`src/rtl/wave_pwm_dac.sv`:
```
// PWM output stage for the RC-filter DAC: scales each sample by (ampSel+1)/8 and
// emits one PWM frame of 2^WIDTH cycles per sample, with a strobe on each frame start.
module wave_pwm_dac #(
    parameter int WIDTH = 8
) (
    input  logic             clk,
    input  logic             rst,
    input  logic             en,
    input  logic [WIDTH-1:0] dataIn,
    input  logic [2:0]       ampSel,
    output logic             pwmOut,
    output logic             sampleTick,
    output logic [WIDTH-1:0] duty,
    output logic             stateDbg,
    output logic [WIDTH-1:0] cntDbg
);

    // Handshake: none. Samples are not acknowledged; the producer watches
    // sampleTick and only the value present in the wrap cycle (cnt==MAX) or
    // in the IDLE->RUN cycle is captured.

    localparam logic [WIDTH-1:0] MAX = {WIDTH{1'b1}};

    typedef enum logic {
        IDLE = 1'b0,
        RUN  = 1'b1
    } state_t;

    state_t           state;
    logic [WIDTH-1:0] cnt;
    logic [WIDTH-1:0] cntNext;
    logic [3:0]       gain;
    logic [WIDTH+2:0] product;
    logic [WIDTH-1:0] scaled;

    // Product of a WIDTH-bit sample and a gain of at most 8 fits in WIDTH+3 bits;
    // dropping the low three bits is the divide by 8 (truncating).
    always_comb begin
        gain    = {1'b0, ampSel} + 4'd1;
        product = {3'b000, dataIn} * {{(WIDTH-1){1'b0}}, gain};
        scaled  = product[WIDTH+2:3];
        cntNext = cnt + 1'b1;
    end

    always_ff @(posedge clk or negedge rst) begin
        if (!rst) begin
            state      <= IDLE;
            cnt        <= '0;
            duty       <= '0;
            pwmOut     <= 1'b0;
            sampleTick <= 1'b0;
        end else begin
            case (state)
                IDLE: begin
                    cnt <= '0;
                    if (en) begin
                        duty       <= scaled;
                        sampleTick <= 1'b1;
                        pwmOut     <= (scaled != '0);
                        state      <= RUN;
                    end else begin
                        sampleTick <= 1'b0;
                        pwmOut     <= 1'b0;
                    end
                end
                RUN: begin
                    if (!en) begin
                        // Abort wins over a wrap in the same cycle: no tick, duty kept.
                        state      <= IDLE;
                        cnt        <= '0;
                        pwmOut     <= 1'b0;
                        sampleTick <= 1'b0;
                    end else if (cnt == MAX) begin
                        cnt        <= '0;
                        duty       <= scaled;
                        sampleTick <= 1'b1;
                        pwmOut     <= (scaled != '0);
                    end else begin
                        cnt        <= cntNext;
                        pwmOut     <= (cntNext < duty);
                        sampleTick <= 1'b0;
                    end
                end
                default: begin
                    state      <= IDLE;
                    cnt        <= '0;
                    pwmOut     <= 1'b0;
                    sampleTick <= 1'b0;
                end
            endcase
        end
    end

    assign stateDbg = state;
    assign cntDbg   = cnt;

endmodule

```
`config.mk`:
```
export PLATFORM = ihp-sg13g2
export DESIGN_NAME = wave_pwm_dac
export DESIGN_NICKNAME = d
export VERILOG_FILES = /design/src/rtl/wave_pwm_dac.sv
export SDC_FILE = /design/constraint.sdc
export NUM_CORES = 1
export LEC_CHECK = 0
export ABC_CLOCK_PERIOD_IN_PS = 2600
export BUFFER_PORTS_ARGS = -buffer_cell sg13g2_buf_2
export CAP_MARGIN = 30
export CORE_MARGIN = 20
export CORE_UTILIZATION = 44
export CTS_BUF_LIST = sg13g2_buf_4 sg13g2_buf_8
export CTS_CLUSTER_DIAMETER = 80
export CTS_CLUSTER_SIZE = 6
export DETAILED_ROUTE_END_ITERATION = 8
export PLACE_DENSITY = 0.73
export SYNTH_ARGS = -nofsm -noshare
export SYNTH_HDL_FRONTEND = slang
export SYNTH_SLANG_ARGS = --single-unit
export TNS_END_PERCENT = 50
```
`constraint.sdc`:
```
create_clock -name clk -period 2.6 [get_ports clk]
set_clock_uncertainty 0.1 [all_clocks]
set_input_delay 0.13 -clock clk [delete_from_list [all_inputs] [get_ports clk]]
set_output_delay 0.13 -clock clk [all_outputs]
set_load 0.005 [all_outputs]
```
==> results of run 1 <==
-- cells in the final DEF, fill, tap and decap left out, types with 8 or more instances in the layout --
| cell type | count |
|---|---|
| nor2b_1 | 9 |
| nor2_1 | 25 |
| buf_2 | 33 |
| inv_1 | 14 |
| buf_1 | 21 |
| o21ai_1 | 38 |
| nand3_1 | 17 |
| dfrbpq_1 | 19 |
| nand4_1 | 10 |
| a21oi_1 | 19 |
| and2_1 | 11 |
| nand2_1 | 41 |
| nand2b_1 | 8 |
| xnor2_1 | 16 |
-- area by class of cell --
cell class / count / area [sq um] / area share [%]
Sequential cell: 19 / 931 / 22.6
Clock inverter: 1 / 5.44 / 0.132
Multi-Input combinational cell: 258 / 2560 / 62.4
Inverter: 13 / 70.8 / 1.72
Clock buffer: 5 / 72.6 / 1.77
Timing Repair Buffer: 55 / 468 / 11.4
-- worst max-delay path, delay by kind of cell (launching register included) --
family	cells	cell delay (ns)
buffers and inverters	1	0.15
multiplexers	1	0.11
AND/OR/NAND/NOR	7	1.07
flip-flops	1	0.27
AO/OA/AOI/OAI	1	0.20
-- final timing paths --
kind	endpoint	slack, ns	start
min in group clk	duty[0]$_DFFE_PN0P_	0.22	duty[0]$_DFFE_PN0P_
max in group asynchronous	cntDbg[1]$_DFF_PN0_	2.05	rst
min	cntDbg[6]$_DFF_PN0_	0.09	rst
max	duty[6]$_DFFE_PN0P_	0.58	cntDbg[0]$_DFF_PN0_
min reg2reg	duty[0]$_DFFE_PN0P_	0.22	duty[0]$_DFFE_PN0P_
max reg2reg	duty[6]$_DFFE_PN0P_	0.58	cntDbg[0]$_DFF_PN0_
-- registers in the layout, indices dropped and copies added, names as in the netlist --
name,flops
duty,8
cntDbg,8
stateDbg,1
pwmOut,1
sampleTick,1
-- per-layer routing --
| metal | routed length (microns) | share of wire (%) | global-route usage [%] |
|---|---|---|---|
| Metal2 | 4050 | 57 | 15.5 |
| Metal3 | 2900 | 41 | 7.86 |
| Metal4 | 155 | 2.2 | 0.187 |
| Metal5 | 0 | 0 | 0 |
-- report_power, final --
part	switching (mW)	total [mW]	internal, mW
sequential	0.0236	0.465	0.441
combinational	0.147	0.269	0.121
clock	0.0644	0.136	0.0717
-- stage by stage --
stage / worst slack [ns] / hold slack, ns / std cells
6_report: 0.575 / 0.0876 / 351
2_1_floorplan: 0.914 / 0.0622 / 309
5_1_grt: 0.396 / 0.0890 / 351
4_1_cts: 0.567 / 0.0912 / 351
3_5_place_dp: 0.539 / 0.164 / 344
3_3_place_gp: 0.601 / 0.164 / 344
-- cell families (layout without fill, tap and decap cells) --
group	count (synthesis)	count (layout)	synth area share, %
compound gates	76	76	19.8
xor+xnor	23	23	8.75
buf+inv	32	74	8.37
flops	19	19	24.4
mux	5	5	2.38
simple gates	154	154	36.3
-- what timing repair did --
item | CTS | global route
hold endpoints to repair | 1 | 0
setup endpoints to repair | 0 | 0
hold buffers | 1 | 0
gates resized for setup | 0 | 0
==> flow_summary.ini, run 1 <==
[sta]
hold_viol_final = 0
slew_viol_final = 0
rsz0062_at_grt = no
relSlewSlack_pct = 87.7
final.min_clock_period_ns = 2.02
max_freq_mhz = 494
setup_violations = 0
max_slew.worst_pin.slew_ns = 0.309
period_share_pct = 77.9
fin_setup_tns_ns = 0
drv_fanout = 0

[die]
placementRows = 23
die_x_microns = 133
dieArea_sq_mm = 0.0177
coreArea_sq_mm = 0.00805
taps = 0
die_y_microns = 133
ios = 33
start_util_pct = 47.4

[placement]
port_buffers = 32
place_congestion = 0.484
dpl_cell_area_sq_mm = 0.00402
hpwl_mm = 5.73

[clocking]
clock_sinks = 19
clk_latency_ns = 0.19
numCtsBuffers = 5
cts_setup_buffers = 0
cts_root_buf = buf_4
htree_num_levels = 2
clockBufferDepth = 2
tritoncts = done
clkTransAtPathRegs_ns = 0.04

[synth]
synth_area_leaders = dfrbpq_1 24%, o21ai_1 9.0%, nand2_1 7.8%
synth_most_common_cell = nand2_1
synth_top_area_cell = dfrbpq_1
yosysWarnings = 1
synth_area_sq_mm = 0.00381
yosys_most_used_dff = dfrbpq_1
syn_nets = 323
synth_common_cells = 41 x nand2_1, 38 x o21ai_1, 25 x nor2_1, 19 x a21oi_1, 19 x dfrbpq_1
synth_cell_type_count = 33
syn_area_per_cell_sq_um = 12.3
yosysTopAreaCellShare_pct = 24.4
ys_ff_latch = 19
ys_seq_area_share_pct = 24.4
syn_inst = 309

[power_and_ir_drop]
ir_drop_mv = 1.73
p_per_area_mw_per_mm2 = 212
p_leak_nw = 263
total_power_mw = 0.870

[grt]
grt_usage_pct = 5.64
grt_pass1_wl_mm = 11.8
overflow = 0
grt_max_degree = 9
antenna_found_initial = 0
grt_pass1_vias = 2068

[final_layout]
final_nets = 366
final_cell_area_sq_mm = 0.00411
area_growth_pct = 7.80
fin_util_pct = 51.0
drive_gt1_share_pct = 12.5
diodes = 0
nFillCells = 497

[worst_hold_path]
hold_class = input pin to asynchronous set/reset pin

[routing]
routedWlPerCell_microns = 20.3
remaining_drc_errors = 0
viasPerCell = 6.15
wirelength_mm = 7.11
drtIter0Drc = 136
antenna_left = 0
drt_pre_antenna_iters = 4
vias = 2158

[critical_path]
cpPeakStageDelay_ns = 0.27
startpoint_type = register
cpMostUsedCell = nand2b_1
path_cells = and3_1 -> nand4_1 -> or2_1 -> o21ai_1 -> nand2_2 -> inv_1 -> nand2b_1 -> nand2b_1 -> mux2_1 -> nand3_1
reg2reg_depth = 10
path_class = register to register
cp.arrival_ns = 2.00
end_kind = register
required_ns = 2.57
slowest_stage = dfrbpq_1
cp_max_fo = 8

[outcome]
run_status = complete, no violations

[run]
cap_violations = 0
No activity file was read; power rests on OpenSTA's default activity.
==> run 2: changes to the inputs <==
Settings changed: ABC_CLOCK_PERIOD_IN_PS 2600 to 1800, PLACE_DENSITY 0.73 to 0.76.
Clock period 2.6 ns to 1.8 ns, I/O delays scaled along.
==> run 2 against run 1 <==
Design area increased by 4.8%. Fmax increased by 21%. Global-route usage about the same. Count of clock-buffer cells in the layout unchanged. Flip-flop and latch count unchanged. Worst setup slack got worse by 0.44 ns. Highest routed layer unchanged.
==> flow_summary.ini, run 2 (synthesis gave the netlist of run 1 again) <==
[outcome]
run_status = complete, no violations

[critical_path]
startpoint_type = register
end_kind = register
required_ns = 1.77
r2r-end = duty[6]$_DFFE_PN0P_
r2r_setup_slack_ns = 0.13
r2r-start = cntDbg[1]$_DFF_PN0_
cp_max_fo = 6
path_class = register to register
cp.arrival_ns = 1.64
reg2reg_depth = 10

[clocking]
clock_sinks = 19
htree_num_levels = 2
clkTransAtPathRegs_ns = 0.04
clockBufferDepth = 2
clk_latency_ns = 0.19
cts_root_buf = buf_4
numCtsBuffers = 5
tritoncts = done

[final_layout]
diodes = 0
final_nets = 387
final_cell_mix = 41 x nand2_1, 39 x buf_2, 38 x o21ai_1, 34 x buf_1, 25 x nor2_1
mostFrequentLayoutCell = nand2_1
nFillCells = 500
area_growth_pct = 13.0
drive_gt1_share_pct = 14.2
final_cell_area_sq_mm = 0.00431

[routing]
wl_metal2_mm = 3.97
metal3_length_mm = 3.17
wirelength_mm = 7.30
remaining_drc_errors = 0
drtIter0Drc = 79
drt_pre_antenna_iters = 4
antenna_left = 0
viasPerCell = 5.96
route.metal4.wl_microns = 161
routedWlPerCell_microns = 19.6
vias = 2218

[die]
coreArea_sq_mm = 0.00805
taps = 0
ios = 33
start_util_pct = 47.4
die_x_microns = 133
die_y_microns = 133
dieArea_sq_mm = 0.0177
placementRows = 23

[grt]
overflow = 0
grt_pass1_wl_mm = 11.8
grt_max_degree = 9
metal3_usage_pct = 8.54
antenna_found_initial = 0
grt_pass1_vias = 2106
use_metal2_pct = 14.6
busiest_layer = Metal2
grt_use_metal4_pct = 0.0533
grt_usage_pct = 5.60

[sta]
relSlewSlack_pct = 89.7
drv_fanout = 0
max_freq_mhz = 599
rsz0062_at_grt = no
holdWs_ns = 0.0490
period_share_pct = 92.7
hold_viol_final = 0
slew_viol_final = 0
setup_violations = 0
fin_setup_tns_ns = 0
final.min_clock_period_ns = 1.67
max_slew.worst_pin.slew_ns = 0.257

[power_and_ir_drop]
power_frac_clock_pct = 15.2
power_switching_mw = 0.341
seq_power_share_pct = 52.8
intPower_mw = 0.931
comb_power_share_pct = 32.1
total_power_mw = 1.27
p_sw_share_pct = 26.8
ir_drop_mv = 3.79
p_leak_nw = 248
p_per_area_mw_per_mm2 = 295

[placement]
port_buffers = 32
hpwl_mm = 5.95
place_congestion = 0.496
dpl_cell_area_sq_mm = 0.00419

[run]
cap_violations = 0

[worst_hold_path]
hold_class = input pin to asynchronous set/reset pin
==> run 2: cell type report <==
class	count	area, sq um	share of cell area, %
sequential	19	933	21.6
clock inverter	1	5.44	0.126
clock buffer	5	72.6	1.68
timing repair buffer	76	664	15.4
inverter	13	70.8	1.64
multi-input combinational	258	2560	59.5
==> run 2: power by group through the flow <==
stage,combinational [mW],clock [mW],sequential (mW)
6_report,0.408,0.193,0.671
3_5_place_dp,0.407,0,0.678
5_1_grt,0.455,0.212,0.677
2_1_floorplan,0.286,0,0.672
3_3_place_gp,0.397,0,0.677
4_1_cts,0.410,0.201,0.672
==> run 2: per-stage QoR <==
| step | utilization [%] | worst slack [ns] | instances |
|---|---|---|---|
| 6_report | 53.5 | 0.131 | 372 |
| 5_1_grt | 53.5 | 0.00263 | 372 |
| 4_1_cts | 53.2 | 0.0638 | 369 |
| 3_5_place_dp | 52.0 | 0.0144 | 362 |
| 3_3_place_gp | 52.0 | 0.0539 | 362 |
| 2_1_floorplan | - | 0.114 | 309 |
==> run 2: routing by layer <==
metal / up-vias / share of wire, %
Metal4: 0 / 2.2
Metal1: 1208 / -
Metal2: 969 / 54
Metal3: 41 / 43
Metal5: - / 0
==> run 2: timing repair <==
item | CTS | global route
hold endpoints to repair | 1 | 0
setup buffers | 0 | 3
hold buffers | 1 | 0
setup endpoints to repair | 0 | 3
resized for setup | 0 | 1
==> run 2: how the worst max path moves through the flow <==
stage / start / endpoint / slack [ns]
after global placement: ampSel[1] / pwmOut$_DFF_PN0_ / 0.05
after global routing: cntDbg[1]$_DFF_PN0_ / duty[6]$_DFFE_PN0P_ / 0.003
after CTS: cntDbg[2]$_DFF_PN0_ / duty[6]$_DFFE_PN0P_ / 0.06
after detailed placement: ampSel[1] / duty[6]$_DFFE_PN0P_ / 0.01
after floorplan: cntDbg[0]$_DFF_PN0_ / duty[6]$_DFFE_PN0P_ / 0.11
final: cntDbg[1]$_DFF_PN0_ / duty[6]$_DFFE_PN0P_ / 0.13
==> run 2: worst max-delay path, stage by stage (launching register included) <==
cell and delay [ns]:
dfrbpq_1 0.24, and3_1 0.16, nand4_1 0.20, or2_1 0.18, o21ai_1 0.15, nand2_2 0.08
inv_1 0.11, nand2b_1 0.09, nand2b_1 0.09, mux2_1 0.11, nand3_1 0.04
==> run 3: changes to the inputs <==
==> constraint.sdc (replaced) <==
create_clock -name clk -period 1.8 [get_ports clk]
set_clock_uncertainty 0.1 [all_clocks]
set_input_delay 0.36 -clock clk [delete_from_list [all_inputs] [get_ports clk]]
set_output_delay 0.36 -clock clk [all_outputs]
set_load 0.005 [all_outputs]
==> run 3 against run 2 <==
The run now ends with negative setup slack unresolved. Power is 7.1% higher. Final cell count grew 17%. Global-route usage is 0.41 points higher. Largest cell class unchanged. Flip-flop and latch count unchanged. Critical path type is now input pin to register. Combinational power grew 22%.
==> flow_summary.ini, run 3 (synthesis gave the netlist of run 1 again) <==
[outcome]
run_status = complete, but fails checks
violations = negative setup slack

[clocking]
clkTransAtPathRegs_ns = 0.04
tritoncts = done
cts_root_buf = buf_4
hold_buffers = 0
htree_num_levels = 2
clock_sinks = 19
clockBufferDepth = 2
numCtsBuffers = 5
clk_latency_ns = 0.19

[sta]
rsz0062_at_grt = yes
drv_fanout = 0
max_slew.worst_pin.slew_ns = 0.245
relSlewSlack_pct = 90.2
holdWs_ns = 0.199
setup_violations = 3
hold_viol_final = 0
max_freq_mhz = 540
setup_ws_ns = -0.0517
period_share_pct = 103
final.min_clock_period_ns = 1.85
slew_viol_final = 0

[final_layout]
mostFrequentLayoutCell = buf_1
fin_util_pct = 62.3
instances_no_fill = 437
diodes = 0
final_cell_mix = 82 x buf_1, 43 x buf_2, 38 x nand2_1, 38 x o21ai_1, 20 x nor2_1
area_growth_pct = 31.6
drive_gt1_share_pct = 19.2
final_nets = 452

[power_and_ir_drop]
ir_drop_mv = 2.93
total_power_mw = 1.36
p_leak_nw = 220
p_per_area_mw_per_mm2 = 271

[die]
die_y_microns = 133
placementRows = 23
ios = 33
coreArea_sq_mm = 0.00805
start_util_pct = 47.4
taps = 0
die_x_microns = 133
dieArea_sq_mm = 0.0177

[placement]
dp_slack_ns = -0.219
dp_cells = 424
place_congestion = 0.501
hpwl_mm = 6.39
port_buffers = 32

[critical_path]
r2r_setup_slack_ns = 0.08
cp_max_fo = 8
end_kind = register
path_class = input pin to register
startpoint_type = input pin
cp.arrival_ns = 1.82
required_ns = 1.77

[grt]
grt_pass1_wl_mm = 12.9
grt_pass1_vias = 2386
grt_usage_pct = 6.02
grt_max_degree = 9
overflow = 0
antenna_found_initial = 0

[routing]
drt_pre_antenna_iters = 4
viasPerCell = 5.67
wirelength_mm = 8.08
drtIter0Drc = 129
vias = 2477
remaining_drc_errors = 0
antenna_left = 0
routedWlPerCell_microns = 18.5

[run]
cap_violations = 0

[worst_hold_path]
hold_class = input pin to register
-- run 3: cell count changes in the layout (fill, tap and decap cells not counted), moves of 3 or more --
cell / change
buf_8: +9
nor2_2: +5
buf_2: +4
a21oi_2: +5
nor2_1: -5
nand2_1: -3
buf_1: +48
nand2_2: +3
buf_4: +5
a21oi_1: -5
-- run 3: critical path, cell delays in order --
cell,delay (ns)
buf_8,0.07
buf_8,0.08
buf_2,0.08
buf_8,0.09
inv_2,0.03
nor2_2,0.04
mux2_1,0.11
a221oi_1,0.17
xnor2_1,0.15
buf_2,0.11
a21oi_2,0.09
nor2_2,0.05
or3_2,0.20
mux2_1,0.14
nand3_1,0.05
-- run 3: report_power, final --
| group | total (mW) | switching [mW] | internal (mW) |
|---|---|---|---|
| clock network | 0.192 | 0.0885 | 0.103 |
| logic | 0.497 | 0.250 | 0.247 |
| registers | 0.673 | 0.0352 | 0.637 |
-- run 3: path summary, 6_finish.rpt --
kind,startpoint,cells after the start,endpoint
max,ampSel[1],15,duty[6]$_DFFE_PN0P_
min reg2reg,duty[0]$_DFFE_PN0P_,2,duty[0]$_DFFE_PN0P_
max reg2reg,cntDbg[1]$_DFF_PN0_,10,duty[6]$_DFFE_PN0P_
min,en,1,stateDbg$_DFF_PN0_
min in group asynchronous,rst,1,cntDbg[1]$_DFF_PN0_
max in group asynchronous,rst,2,duty[7]$_DFFE_PN0P_
-- run 3: final cells by class --
type,count,area (sq um)
fillers,453,3040
clock buffers,5,72.6
inverters,13,72.6
clock inverters,1,5.44
flip-flops and latches,19,931
repair buffers,141,1320
multi-input cells,258,2620
-- run 3: timing repair --
action / in CTS / in global routing
resized for setup: 2 / 38
cloned: 0 / 0
hold endpoints to repair: 0 / 0
endpoints found under the setup margin: 4 / 7
pin swaps: 6 / 33
setup buffers: 2 / 7
-- run 3: metrics by stage --
step                TNS [ns]  area (sq um)
finish               -0.0524          5020
global route          -0.646          5020
CTS                        0          4780
detailed placement     -1.24          4670
global placement      -0.911          4670
floorplan             -0.192          3850
-- run 3: routing by layer --
layer	GRT usage (%)	wire length [microns]
Metal2	15.8	4630
Metal4	0	273
Metal5	0	0
Metal3	9.08	3180
